File: config.mk
export PLATFORM = ihp-sg13g2
export DESIGN_NAME = mips32_bitops_unit
export DESIGN_NICKNAME = d
export VERILOG_FILES = /design/src/rtl/mips32_bitops_pkg.sv /design/src/rtl/mips32_bitops_iter.sv /design/src/rtl/mips32_bitops_unit.sv
export SDC_FILE = /design/constraint.sdc
export NUM_CORES = 1
export LEC_CHECK = 0
export BUFFER_PORTS_ARGS = -buffer_cell sg13g2_buf_4
export CORE_AREA = 18 18 129 132
export DETAILED_ROUTE_END_ITERATION = 12
export DIE_AREA = 0 0 147 150
export PLACE_DENSITY = 0.84
export SLEW_MARGIN = 20
export SYNTH_ARGS = -nofsm -noshare
export SYNTH_HDL_FRONTEND = slang
export SYNTH_SLANG_ARGS = --single-unit
File: constraint.sdc
create_clock -name clk1 -period 2.5 [get_ports clk1]
set_clock_uncertainty 0.2 [all_clocks]
set_input_delay 0.25 -clock clk1 [delete_from_list [all_inputs] [get_ports clk1]]
set_output_delay 0.25 -clock clk1 [all_outputs]
set_load 0.01 [all_outputs]
File: src/rtl/mips32_bitops_pkg.sv
// Shared definitions for the mips32 bit-manipulation unit.
// Optional feature macro: MIPS32_BITOPS_CLZ_EN (hardware count-leading-zeros).
package mips32_bitops_pkg;

    // Default datapath sizing
    localparam int WIDTH_DEF = 32;
    localparam int CNT_W_DEF = 6;

    // Operation encoding as presented on the op port
    localparam logic [1:0] OP_POPCNT = 2'b00;
    localparam logic [1:0] OP_SRL    = 2'b01;
    localparam logic [1:0] OP_SLL    = 2'b10;
    localparam logic [1:0] OP_CLZ    = 2'b11;

    // Control FSM states
    typedef enum logic [1:0] {
        S_IDLE = 2'b00,
        S_RUN  = 2'b01,
        S_DONE = 2'b10
    } state_t;

endpackage

File: src/rtl/mips32_bitops_iter.sv
// Combinational single-iteration step of the bit-manipulation unit.
// Optional feature macro: MIPS32_BITOPS_CLZ_EN (hardware count-leading-zeros).
module mips32_bitops_iter
    import mips32_bitops_pkg::*;
#(
    parameter int WIDTH = WIDTH_DEF,
    parameter int CNT_W = CNT_W_DEF
) (
    input  logic [1:0]       op,
    input  logic [WIDTH-1:0] shadow,
    input  logic [CNT_W-1:0] acc,
    input  logic [CNT_W-1:0] count,
    output logic [WIDTH-1:0] shadow_nxt,
    output logic [CNT_W-1:0] acc_nxt,
    output logic [CNT_W-1:0] count_nxt,
    output logic             finish
);

    // One step of the selected operation; state is left untouched unless the op advances it
    always_comb begin
        shadow_nxt = shadow;
        acc_nxt    = acc;
        count_nxt  = count;
        finish     = 1'b0;
        case (op)
            OP_POPCNT: begin
                acc_nxt    = acc + CNT_W'(shadow[0]);
                shadow_nxt = shadow >> 1;
                finish     = (shadow_nxt == '0);
            end
            OP_SRL: begin
                if (count != '0) begin
                    shadow_nxt = shadow >> 1;
                    count_nxt  = count - 1'b1;
                end
                finish = (count_nxt == '0);
            end
            OP_SLL: begin
                if (count != '0) begin
                    shadow_nxt = shadow << 1;
                    count_nxt  = count - 1'b1;
                end
                finish = (count_nxt == '0);
            end
            default: begin
`ifdef MIPS32_BITOPS_CLZ_EN
                // A set MSB ends the scan; an all-zero operand stops once acc hits WIDTH
                if (shadow[WIDTH-1]) begin
                    finish = 1'b1;
                end else begin
                    acc_nxt    = acc + 1'b1;
                    shadow_nxt = shadow << 1;
                    finish     = (acc_nxt == CNT_W'(WIDTH));
                end
`else
                // Unsupported op: finish immediately, the top flags the error
                finish = 1'b1;
`endif
            end
        endcase
    end

endmodule

File: src/rtl/mips32_bitops_unit.sv
// Multi-cycle bit-manipulation unit: POPCNT, SRL, SLL and optional CLZ, one bit per cycle.
// Handshakes: a transfer happens on a rising edge where valid && ready; the unit holds
// start_ready only in IDLE and holds res_valid plus all result fields stable until res_ready.
// Optional feature macro: MIPS32_BITOPS_CLZ_EN (hardware count-leading-zeros).
module mips32_bitops_unit
    import mips32_bitops_pkg::*;
#(
    parameter int WIDTH = WIDTH_DEF,
    parameter int CNT_W = CNT_W_DEF
) (
    input  logic             clk1,
    input  logic             rst_n,
    input  logic             start_valid,
    output logic             start_ready,
    input  logic [1:0]       op,
    input  logic [WIDTH-1:0] src_a,
    input  logic [4:0]       src_b,
    input  logic [4:0]       rd,
    output logic             res_valid,
    input  logic             res_ready,
    output logic [WIDTH-1:0] res_data,
    output logic [4:0]       res_rd,
    output logic             res_err,
    output logic             busy
);

    state_t           state, state_nxt;
    logic [1:0]       op_q;
    logic [WIDTH-1:0] shadow_q;
    logic [CNT_W-1:0] acc_q;
    logic [CNT_W-1:0] count_q;
    logic [4:0]       rd_q;

    logic [WIDTH-1:0] it_shadow;
    logic [CNT_W-1:0] it_acc;
    logic [CNT_W-1:0] it_count;
    logic             it_finish;
    logic             accept;

    assign accept = (state == S_IDLE) && start_valid;

    mips32_bitops_iter #(
        .WIDTH (WIDTH),
        .CNT_W (CNT_W)
    ) u_iter (
        .op         (op_q),
        .shadow     (shadow_q),
        .acc        (acc_q),
        .count      (count_q),
        .shadow_nxt (it_shadow),
        .acc_nxt    (it_acc),
        .count_nxt  (it_count),
        .finish     (it_finish)
    );

    // State register; reset aborts any operation in flight
    always_ff @(posedge clk1 or negedge rst_n) begin
        if (!rst_n) state <= S_IDLE;
        else        state <= state_nxt;
    end

    // Next-state logic
    always_comb begin
        state_nxt = state;
        case (state)
            S_IDLE:  if (start_valid) state_nxt = S_RUN;
            S_RUN:   if (it_finish)   state_nxt = S_DONE;
            S_DONE:  if (res_ready)   state_nxt = S_IDLE;
            default: state_nxt = S_IDLE;
        endcase
    end

    // Operand latch on accept, then one iteration per cycle while running
    always_ff @(posedge clk1 or negedge rst_n) begin
        if (!rst_n) begin
            op_q     <= OP_POPCNT;
            shadow_q <= '0;
            acc_q    <= '0;
            count_q  <= '0;
            rd_q     <= '0;
        end else if (accept) begin
            op_q     <= op;
            shadow_q <= src_a;
            acc_q    <= '0;
            count_q  <= CNT_W'(src_b);
            rd_q     <= rd;
        end else if (state == S_RUN) begin
            shadow_q <= it_shadow;
            acc_q    <= it_acc;
            count_q  <= it_count;
        end
    end

    assign start_ready = (state == S_IDLE);
    assign busy        = (state != S_IDLE);
    assign res_valid   = (state == S_DONE);

    // Result fields are driven only while the result is offered, zero otherwise
    always_comb begin
        res_data = '0;
        res_rd   = '0;
        res_err  = 1'b0;
        if (state == S_DONE) begin
            res_rd = rd_q;
            case (op_q)
                OP_POPCNT:       res_data = WIDTH'(acc_q);
                OP_SRL, OP_SLL:  res_data = shadow_q;
                default: begin
`ifdef MIPS32_BITOPS_CLZ_EN
                    res_data = WIDTH'(acc_q);
`else
                    res_err  = 1'b1;
`endif
                end
            endcase
        end
    end

endmodule

[Word level (Yosys, flattened, before mapping)]
Index checks and enable logic that the tools add are counted.
Cells by class
  add/subtract/negate cells: 2
  multiply operators: 0
  div/mod/pow operators: 0
  order comparisons: 0
  equal/unequal tests: 9
  shift operators: 0
  mux-type cells: 24
  bitwise logic cells: 0
  reduce and logical (&&, ||, !) cells: 18
Operators by type and width (count)
  32-bit two-way mux: 5
  32-bit case mux with 3 select lines: 1
  32-bit case mux with 2 select lines: 1
  6-bit two-way mux: 8
  32-bit logical NOT: 1
  6-bit logical NOT: 2
  6-bit case mux with 2 select lines: 1
  6-bit by 1-bit adder with 6-bit output: 1
  2-bit two-way mux: 3
  3-bit by 2-bit != test with 1-bit output, second input constant: 2
  2-bit case mux with 3 select lines: 1
  2-bit nonzero test: 3
  6-bit nonzero test: 1
  6-bit by 1-bit subtractor with 6-bit output, second input constant: 1
  5-bit two-way mux: 1
  2-bit by 1-bit equality test with 1-bit output, second input constant: 2
  2-bit equality test, second input constant: 2
  2-bit logical NOT: 2
  2-bit != test, second input constant: 2
  2-bit AND reduction: 2
  4-bit AND reduction: 1
  4-bit nonzero test: 1
  1-bit case mux with 3 select lines: 1
  3-bit AND reduction: 1
  6 further kinds: 7
Storage, ports and cells
  register bits after elaboration: 53
  bits in latches: 0
  bits in writable memories: 0
  ROM bits: 0
  input port bits: 48
  output and inout port bits: 41
  logic and storage cells: 59
  memories kept: 0

[Longest topological paths before layout]
Gate-level depths: netlist of run 1.
  depth after elaboration: 7
  mapped depth: 7
  depth with buffers taken out: 5

[Hierarchy]
Synthesis of run 1 repeated with hierarchy kept, for this count alone.
Unflattened totals
  cells, all modules: 609
  area total of the unflattened synthesis: 7737.5 um2
Modules (own cells, without submodules)
  mips32_bitops_unit: times used 1, cells each 301, area each 4902.8 um2, seq. area each 2596.4 um2
  mips32_bitops_iter: times used 1, cells each 308, area each 2834.8 um2, seq. area each 0.0 um2

[Worst setup path before layout of run 1]
OpenSTA, ideal clock, no wires.
  path kind: register to output
  from: register state[1]
  to: output port res_data[11]
  data arrival time: 890 ps
  required time: 2050 ps
  slack: 1160 ps
  stages on the path, launching flop included: 8
  path buffers: 3
  path through: dfrbpq_1 > nand2b_1 > buf_2 > inv_1 > and2_1 > buf_2 > buf_2 > and2_1
On the way
  longest elaborated chain between the ends: 2
RTL lines
  start: declaration: line mips32_bitops_unit.sv:27  | state_t state, state_nxt;
  start signal: assignment: line mips32_bitops_unit.sv:59  | else state <= state_nxt;
  2-bit equality test
  named net res_valid: line mips32_bitops_unit.sv:19  | output logic res_valid,
  32-bit two-way mux: line mips32_bitops_unit.sv:103  | if (state == S_DONE) begin
  end: declaration: line mips32_bitops_unit.sv:21  | output logic [WIDTH-1:0] res_data,
The timed path passes the listed nets, and every way through them passes these cells.

[Final worst setup path of run 1]
  from: register op_q[0]
  to: output port res_data[22]
On the way
  longest elaborated chain between the ends: 4
  elaborated cells between the ends (all ways): 6
  those cells by class: eq/ne: 2; mux: 2; reduce/logical: 2
RTL lines
  start: declaration: line mips32_bitops_unit.sv:28  | logic [1:0] op_q;
  start signal: assignment: line mips32_bitops_unit.sv:82  | op_q <= op;
  2-bit by 1-bit equality test with 1-bit output / 2-bit equality test (equally long branches): line mips32_bitops_unit.sv:105  | case (op_q)
  2-bit OR reduction: line mips32_bitops_unit.sv:105
  32-bit case mux with 2 select lines (*): line mips32_bitops_unit.sv:105
  32-bit two-way mux (*): line mips32_bitops_unit.sv:103
Every way passes the cells marked *; elsewhere a longest branch is shown, timed or not.

==> results of run 1 <==
## flip-flops by register name, summed over array words and instances (netlist names)
name      count
count_q       6
acc_q         6
rd_q          5
op_q          2
shadow_q     32
state         2
## placed cells by master (no fill, tap or decap), drive strengths merged
master / n
nand3b: 2
o21ai: 29
xnor2: 4
inv: 10
nor2b: 19
and3: 4
dlygate4sd3: 11
nor2: 20
nor4: 8
buf: 135
nand4: 4
a21o: 9
nor3: 5
nand2b: 2
and2: 36
a21oi: 17
nand2: 29
nand3: 11
mux2: 63
a22oi: 9
xor2: 3
dfrbpq: 53
## power breakdown
part | total (mW) | switching (mW) | internal, mW
clock | 0.311 | 0.174 | 0.136
sequential | 1.98 | 0.283 | 1.69
combinational | 1.68 | 0.734 | 0.948
total | 3.97 | 1.19 | 2.78
## critical path, cell delays in order, from the launching register on
cell and delay, ps:
dfrbpq_1 270, xor2_1 210, and2_1 230, buf_1 200, buf_1 180, and2_1 130
buf_4 100
## routing by layer
metal,vias to the layer above,global-route usage (%)
Metal1,1536,-
Metal2,1253,22.32
Metal3,57,11.54
Metal4,0,0.08600
Metal5,-,0
## stage by stage
| step | power [mW] | utilization (%) | hold slack (ps) | cell area, um^2 | instances |
|---|---|---|---|---|---|
| floorplan | 3.233 | - | 78.90 | 5982 | 357 |
| global placement | 3.586 | 60.46 | 92.58 | 7317 | 460 |
| detailed placement | 3.652 | 60.46 | 98.88 | 7317 | 460 |
| CTS | 3.972 | 63.03 | 8.708 | 7628 | 482 |
| global route | 4.212 | 63.16 | 0.2771 | 7644 | 483 |
| finish | 3.970 | 63.16 | 24.03 | 7644 | 483 |
## final cells by class
type	count	area share, %
clock buffer	9	1.709
sequential	53	33.97
multi-input combinational	274	40.92
inverter	7	0.4985
clock inverter	3	0.2136
timing repair buffer	137	22.69
## final timing paths
kind	start	slack, ps	end
worst max register to register	op_q[1]	750	shadow_q[27]
worst min register to register	count_q[5]	110	count_q[5]
worst min-delay path	rd[0]	20	rd_q[0]
max in group asynchronous	rst_n	1100	shadow_q[11]
worst max-delay path	op_q[0]	500	res_data[22]
min in group asynchronous	rst_n	380	count_q[1]
## kinds of logic after synthesis
kind of cell / Yosys count
compound gates: 64
xor+xnor: 7
buf+inv: 30
flops: 53
mux: 63
simple gates: 140
==> flow_summary_export.csv, run 1 <==
group,metric,value,unit
logic_synthesis,synth-compound-area-share,10.52,%
layout,multi_input_area,3128,um^2
logic_synthesis,synth_comb_area_leader,"simple AND/OR/NAND/NOR gates",
layout,nNetsFinal,530,
timing,setup-tns-final,0,ps
floorplanning,core,12100,um^2
worst_setup_path,required,2050,ps
clocking,clock-root-buffer,"buf_4",
worst_setup_path,endpoint_kind,"primary output",
place,place_ws,778.2,ps
worst_setup_path,cp_max_fo,8,
layout,syn_to_final_growth,27.78,%
detailed_routing,via_count,2846,
logic_synthesis,synth_flop_cell,"dfrbpq_1",
timing,worst_pin_slew,334.1,ps
floorplanning,pin_count,89,
detailed_routing,route.detailed.drc,0,
floorplanning,die_h,150,um
global_route,grt_pass1_wl,20.31,mm
floorplanning,die_w,147,um
logic_synthesis,ys_seq_elements,53,
global_route,grt_max_degree,9,
logic_synthesis,yosys-top-cells-count,"mux2_1, dfrbpq_1, and2_1",
pwr,power.leakage,332.4,nW
logic_synthesis,synth.area.top_cells,"dfrbpq_1, mux2_1, and2_1",
detailed_routing,ant_nets,0,
timing,fin_crit_sh,80.12,%
logic_synthesis,syn_nets,405,
logic_synthesis,yosysMostFrequentCell,"mux2_1",
floorplanning,start_util,49.43,%
clocking,clkTransAtPathRegs,50,ps
floorplanning,nWellTaps,0,
detailed_routing,wl_metal4,417,um
timing,layout_setup_ws,497.0,ps
worst_setup_path,arrival,1550,ps
place,port_buffers,88,
clocking,postCtsSetupBuffers,0,
place,gp_congestion,0.5216,
pwr,ir_worst_vdd,6.147,mV
clocking,h-tree-depth,3,
logic_synthesis,synth_cell_types,27,
detailed_routing,routedWlPerCell,26.73,um
timing,fmax,499.3,MHz
run,drv_cap,0,
floorplanning,rows,29,
detailed_routing,drtPass1Iterations,4,
place,hpwl,10.46,mm
logic_synthesis,yosysSeqAreaShare,43.41,%
min_path,min_path_cells,2,
detailed_routing,viasPerCell,5.892,
global_route,first_global_vias,3020,
detailed_routing,top_layer,"Metal4",
clocking,cts_tree,"built",
layout,num-fill-cells,611,
worst_setup_path,critPathLaunchType,"register",
logic_synthesis,synth_area_per_cell,16.76,um^2
clocking,cts_buffers,9,
outcome,status,"finished clean",
worst_setup_path,path_class,"reg2out",
logic_synthesis,synth_largest_area_cell,"dfrbpq_1",
detailed_routing,wl,12.91,mm
global_route,grt.total_usage,8.117,%
layout,diodes,0,
timing,post-route-min-period,2003,ps
global_route,antenna_found_initial,0,
layout,drive_above_1_share,21.53,%
logic_synthesis,synthCells,357,
logic_synthesis,syn-cell-area,5982,um^2
floorplanning,die_area,22050,um^2
timing,drv_slew,0,
timing,setup-violations-final,0,
global_route,grt_overflow_total,0,
clocking,clock_latency,230,ps
logic_synthesis,synth_top_area_share,43.41,%
clocking,cts.sinks,53,
timing,slew_headroom,86.68,%
timing,drv_fanout,0,
logic_synthesis,synth-simple-area-share,20.96,%
logic_synthesis,synth-xor-area-share,1.699,%
detailed_routing,drt_iter0_drc,203,
clocking,cts_buffer_depth,2,
clocking,postCtsResizedCells,0,
timing,rsz0062_at_grt,"false",
timing,finalHoldViolations,0,
logic_synthesis,synthMuxAreaShare,19.11,%
clocking,cts_hold_buf,10,
logic_synthesis,synth_warnings,1,
layout,register_area,2596,um^2
detailed_routing,wl_metal3,5.231,mm
min_path,hold_class,"in2reg",
worst_setup_path,r2r_cells,6,
pwr,power.density,519.3,nW/um^2
detailed_routing,drt-metal2-wl,7.259,mm
(Power assumes the default switching activity.)
==> inputs of run 2 (changes only) <==
PLACE_DENSITY = 0.87   (was 0.84)
clock period = 1.7 ns   (was 2.5 ns; I/O delays follow)
==> flow_summary_export.csv, run 2 (synthesis results as in run 1) <==
group,metric,value,unit
detailed_routing,drt_iter0_drc,238,
layout,largest_reg_flops,32,
pwr,ir_worst_vdd,8.004,mV
worst_setup_path,timing.critical_path.from,"op_q[0]",
worst_setup_path,cpLargestDelayFamily,"simple AND/OR/NAND/NOR gates",
clocking,cts.sinks,53,
worst_setup_path,cp_max_fo,8,
global_route,antenna_found_initial,0,
floorplanning,die_h,150,um
worst_setup_path,critical-path-slowest-cell,"dfrbpq_1",
min_path,min_to,"shadow_q[6]",
worst_setup_path,path_class,"reg2out",
floorplanning,core,12100,um^2
layout,top_register,"shadow_q",
floorplanning,start_util,49.43,%
worst_setup_path,reg2reg_to,"shadow_q[13]",
layout,post-route-util,66.33,%
worst_setup_path,critPathLaunchType,"register",
min_path,hold_class,"in2reg",
timing,worst_pin_slew,235.1,ps
detailed_routing,drtPass1Iterations,4,
clocking,cts_tree,"built",
floorplanning,die_area,22050,um^2
layout,final_cells,513,
clocking,cts_buffer_depth,2,
place,gp_congestion,0.5067,
clocking,clock_latency,240,ps
floorplanning,nWellTaps,0,
timing,post-route-min-period,1591,ps
floorplanning,rows,29,
place,port_buffers,88,
worst_setup_path,critPathMaxStageDelay,270,ps
layout,syn_to_final_growth,34.18,%
worst_setup_path,rr_startpoint,"count_q[2]",
timing,rsz0062_at_grt,"false",
layout,drive_above_1_share,22.22,%
timing,drv_slew,0,
min_path,min_path_cells,4,
place,dp.cells,467,
global_route,grt_overflow_total,0,
worst_setup_path,reg2reg_slack,160,ps
timing,setup-violations-final,0,
detailed_routing,wl,13.37,mm
outcome,status,"finished clean",
timing,fmax,628.7,MHz
layout,num-fill-cells,557,
detailed_routing,viasPerCell,5.895,
timing,drv_fanout,0,
layout,top_regs,"shadow_q x32, acc_q x6, count_q x6",
pwr,power.leakage,323.4,nW
layout,multi_input_area,3133,um^2
worst_setup_path,crit_buf_inv,2,
timing,slew_headroom,90.62,%
timing,finalHoldViolations,0,
layout,mostFrequentLayoutCells,"buf_4, mux2_1, dfrbpq_1",
worst_setup_path,r2r_cells,7,
clocking,h-tree-depth,3,
global_route,grt_pass1_wl,20.74,mm
place,place_ws,144.4,ps
layout,final_common_cell,"buf_4",
run,drv_cap,0,
clocking,cts_buffers,9,
detailed_routing,ant_nets,0,
detailed_routing,routedWlPerCell,26.05,um
timing,fin_crit_sh,93.57,%
layout,diodes,0,
timing,fin_hold_ws,11.59,ps
timing,layout_setup_ws,109.4,ps
worst_setup_path,required,1330,ps
timing,setup-tns-final,0,ps
place,hpwl,10.47,mm
global_route,grt_max_degree,9,
detailed_routing,route.detailed.drc,0,
floorplanning,pin_count,89,
worst_setup_path,arrival,1220,ps
clocking,clkTransAtPathRegs,50,ps
detailed_routing,via_count,3024,
layout,register_area,2596,um^2
global_route,grt.total_usage,8.333,%
floorplanning,die_w,147,um
worst_setup_path,endpoint_kind,"primary output",
global_route,first_global_vias,3083,
pwr,power.density,746.4,nW/um^2
worst_setup_path,path_cells,"xor2_1, and2_2, buf_2, and2_1, buf_4",
min_path,hold_path.startpoint,"src_a[6]",
layout,nNetsFinal,560,
clocking,clock-root-buffer,"buf_4",
## run 2: layout make-up
cell class                 count  area share, %
timing repair buffer         167          26.29
clock inverter                 3         0.2034
sequential                    53          32.35
multi-input combinational    274          39.04
inverter                       7         0.4973
clock buffer                   9          1.627
## run 2: through the flow
| step | area, um^2 | power, mW |
|---|---|---|
| finish | 8027 | 5.992 |
| global route | 8027 | 6.350 |
| CTS | 7967 | 5.932 |
| floorplan | 5982 | 4.755 |
| global placement | 7377 | 5.305 |
| detailed placement | 7377 | 5.415 |
## run 2: worst max-delay path by stage
| stage | to | slack, ps | cells after the start |
|---|---|---|---|
| 2_1_floorplan | shadow_q[21] | 370 | 6 |
| 3_3_place_gp | shadow_q[10] | 210 | 6 |
| 3_5_place_dp | shadow_q[10] | 140 | 6 |
| 4_1_cts | res_data[15] | 40 | 5 |
| 5_1_grt | res_data[2] | 3 | 6 |
| 6_report | res_data[14] | 110 | 5 |
## run 2: timing repair
action / 4_1_cts / 5_1_grt
hold buffers: 26 / 1
setup buffers: 2 / 5
gates resized for setup: 1 / 3
pin swaps: 1 / 1
hold endpoints to repair: 28 / 1
setup endpoints to repair: 20 / 31
## run 2: worst reg2reg max path, delay by kind of cell (launching register included)
| family | cells | stage delay (ps) |
|---|---|---|
| simple gates | 3 | 470 |
| flops | 1 | 220 |
| compound gates | 2 | 250 |
| buf+inv | 2 | 300 |
## run 2: where the power goes
group / internal, mW / total, mW / switching [mW]
clock network: 0.201 / 0.476 / 0.275
registers: 2.49 / 2.90 / 0.414
logic: 1.47 / 2.61 / 1.14
## run 2: metal layers
layer   track usage, %  vias to the layer above  wire length, um
Metal1               -                     1595                -
Metal2           23.16                     1358             7449
Metal3           11.73                       71             5456
Metal4               0                        0              459
Metal5               0                        -                0
==> inputs of run 3 (changes only) <==
REMOVE_ABC_BUFFERS = 1   (was not set)
==> flow_summary_export.csv, run 3 (synthesis results as in run 1) <==
group,metric,value,unit
worst_setup_path,cp_max_fo,8,
global_route,grt_max_degree,9,
timing,layout_setup_ws,106.0,ps
floorplanning,start_util,49.43,%
worst_setup_path,endpoint_kind,"primary output",
clocking,cts_buffer_depth,2,
place,place_ws,166.2,ps
worst_setup_path,critPathLaunchType,"register",
floorplanning,rows,29,
detailed_routing,wl_metal3,5.738,mm
min_path,hold_class,"in2reg",
floorplanning,die_h,150,um
pwr,ir_worst_vdd,9.813,mV
timing,drv_slew,0,
timing,fin_crit_sh,93.77,%
global_route,first_global_vias,3099,
place,hpwl,10.60,mm
floorplanning,pin_count,89,
place,port_buffers,88,
worst_setup_path,arrival,1220,ps
layout,stdcell_area,7985,um^2
worst_setup_path,path_class,"reg2out",
timing,slew_headroom,88.97,%
timing,fmax,627.3,MHz
layout,final_cells,506,
worst_setup_path,reg2reg_to,"shadow_q[13]",
clocking,cts_tree,"built",
timing,post-route-min-period,1594,ps
min_path,hold_path.startpoint,"src_a[6]",
clocking,clock-root-buffer,"buf_4",
detailed_routing,viasPerCell,5.941,
timing,setup-violations-final,0,
global_route,antenna_found_initial,0,
layout,register_area,2598,um^2
detailed_routing,drtPass1Iterations,4,
timing,fin_hold_ws,10.95,ps
clocking,cts.sinks,53,
global_route,grt_overflow_total,0,
worst_setup_path,r2r_cells,7,
global_route,grt_pass1_wl,21.12,mm
floorplanning,core,12100,um^2
pwr,power.leakage,322.6,nW
layout,drive_above_1_share,22.33,%
timing,setup-tns-final,0,ps
worst_setup_path,timing.critical_path.from,"op_q[1]",
place,dp.cells,467,
place,placed_cell_area,7392,um^2
worst_setup_path,rr_startpoint,"count_q[2]",
detailed_routing,route.detailed.drc,0,
outcome,status,"finished clean",
floorplanning,die_area,22050,um^2
min_path,min_to,"shadow_q[6]",
layout,post-route-util,65.98,%
layout,num-fill-cells,582,
worst_setup_path,reg2reg_slack,130,ps
worst_setup_path,required,1330,ps
pwr,power.density,747.2,nW/um^2
detailed_routing,wl,13.54,mm
global_route,grt.total_usage,8.498,%
detailed_routing,ant_nets,0,
pwr,p_total,5.967,mW
detailed_routing,via_count,3006,
layout,nNetsFinal,553,
detailed_routing,drt_iter0_drc,284,
detailed_routing,wl_metal4,485,um
layout,mostFrequentLayoutCells,"buf_4, mux2_1, dfrbpq_1",
run,drv_cap,0,
layout,diodes,0,
clocking,clock_latency,240,ps
place,gp_congestion,0.5195,
layout,final_common_cell,"buf_4",
clocking,h-tree-depth,3,
floorplanning,nWellTaps,0,
timing,finalHoldViolations,0,
layout,top_regs,"shadow_q x32, acc_q x6, count_q x6",
floorplanning,die_w,147,um
timing,worst_pin_slew,276.6,ps
layout,syn_to_final_growth,33.48,%
clocking,cts_buffers,9,
detailed_routing,routedWlPerCell,26.75,um
detailed_routing,drt-metal2-wl,7.313,mm
timing,drv_fanout,0,
layout,multi_input_area,3133,um^2
min_path,min_path_cells,4,
layout,largest_reg_flops,32,
layout,top_register,"shadow_q",
clocking,clkTransAtPathRegs,50,ps
-- run 3: cell count changes in the layout (fill, tap and decap cells not counted), moves of 2 or more --
| cell | delta |
|---|---|
| buf_1 | -3 |
| buf_2 | -5 |
| buf_4 | +2 |
| dlygate4sd3_1 | -2 |
-- run 3: worst max path at each step --
| stage | to | slack [ps] |
|---|---|---|
| after floorplan | shadow_q[10] | -680 |
| after global placement | res_data[6] | 210 |
| after detailed placement | shadow_q[13] | 170 |
| after CTS | res_data[5] | 0.9 |
| after global routing | res_data[15] | -2 |
| final | res_data[15] | 110 |
-- run 3: routing by layer --
metal / part of all wire [%] / vias up / track usage, %
Metal4: 3.6 / 0 / 0.1075
Metal5: 0 / - / 0
Metal2: 54 / 1325 / 23.09
Metal3: 42 / 95 / 12.27
Metal1: - / 1586 / -
-- run 3: repair_timing --
item	CTS	global route
setup endpoints to repair	23	28
setup buffers	2	0
hold buffers	24	1
endpoints found under the hold margin	23	1
gates resized for setup	1	8
pin swaps	2	1
-- run 3: area by class of cell --
| class | count | share of cell area (%) |
|---|---|---|
| clock buffer | 9 | 1.636 |
| clock inverter | 3 | 0.2045 |
| inverter | 7 | 0.5453 |
| multi-input combinational | 274 | 39.24 |
| sequential | 53 | 32.54 |
| timing repair buffer | 160 | 25.84 |
-- run 3: power by group --
part	internal, mW	switching (mW)
clock network	0.200	0.256
logic	1.47	1.12
registers	2.49	0.422
total	4.16	1.80
-- run 3: worst max-delay path, cell delays in order (launching register included) --
cell and delay (ps):
dfrbpq_1 260, xor2_1 150, and2_2 210, buf_4 150, and2_1 120, buf_4 110
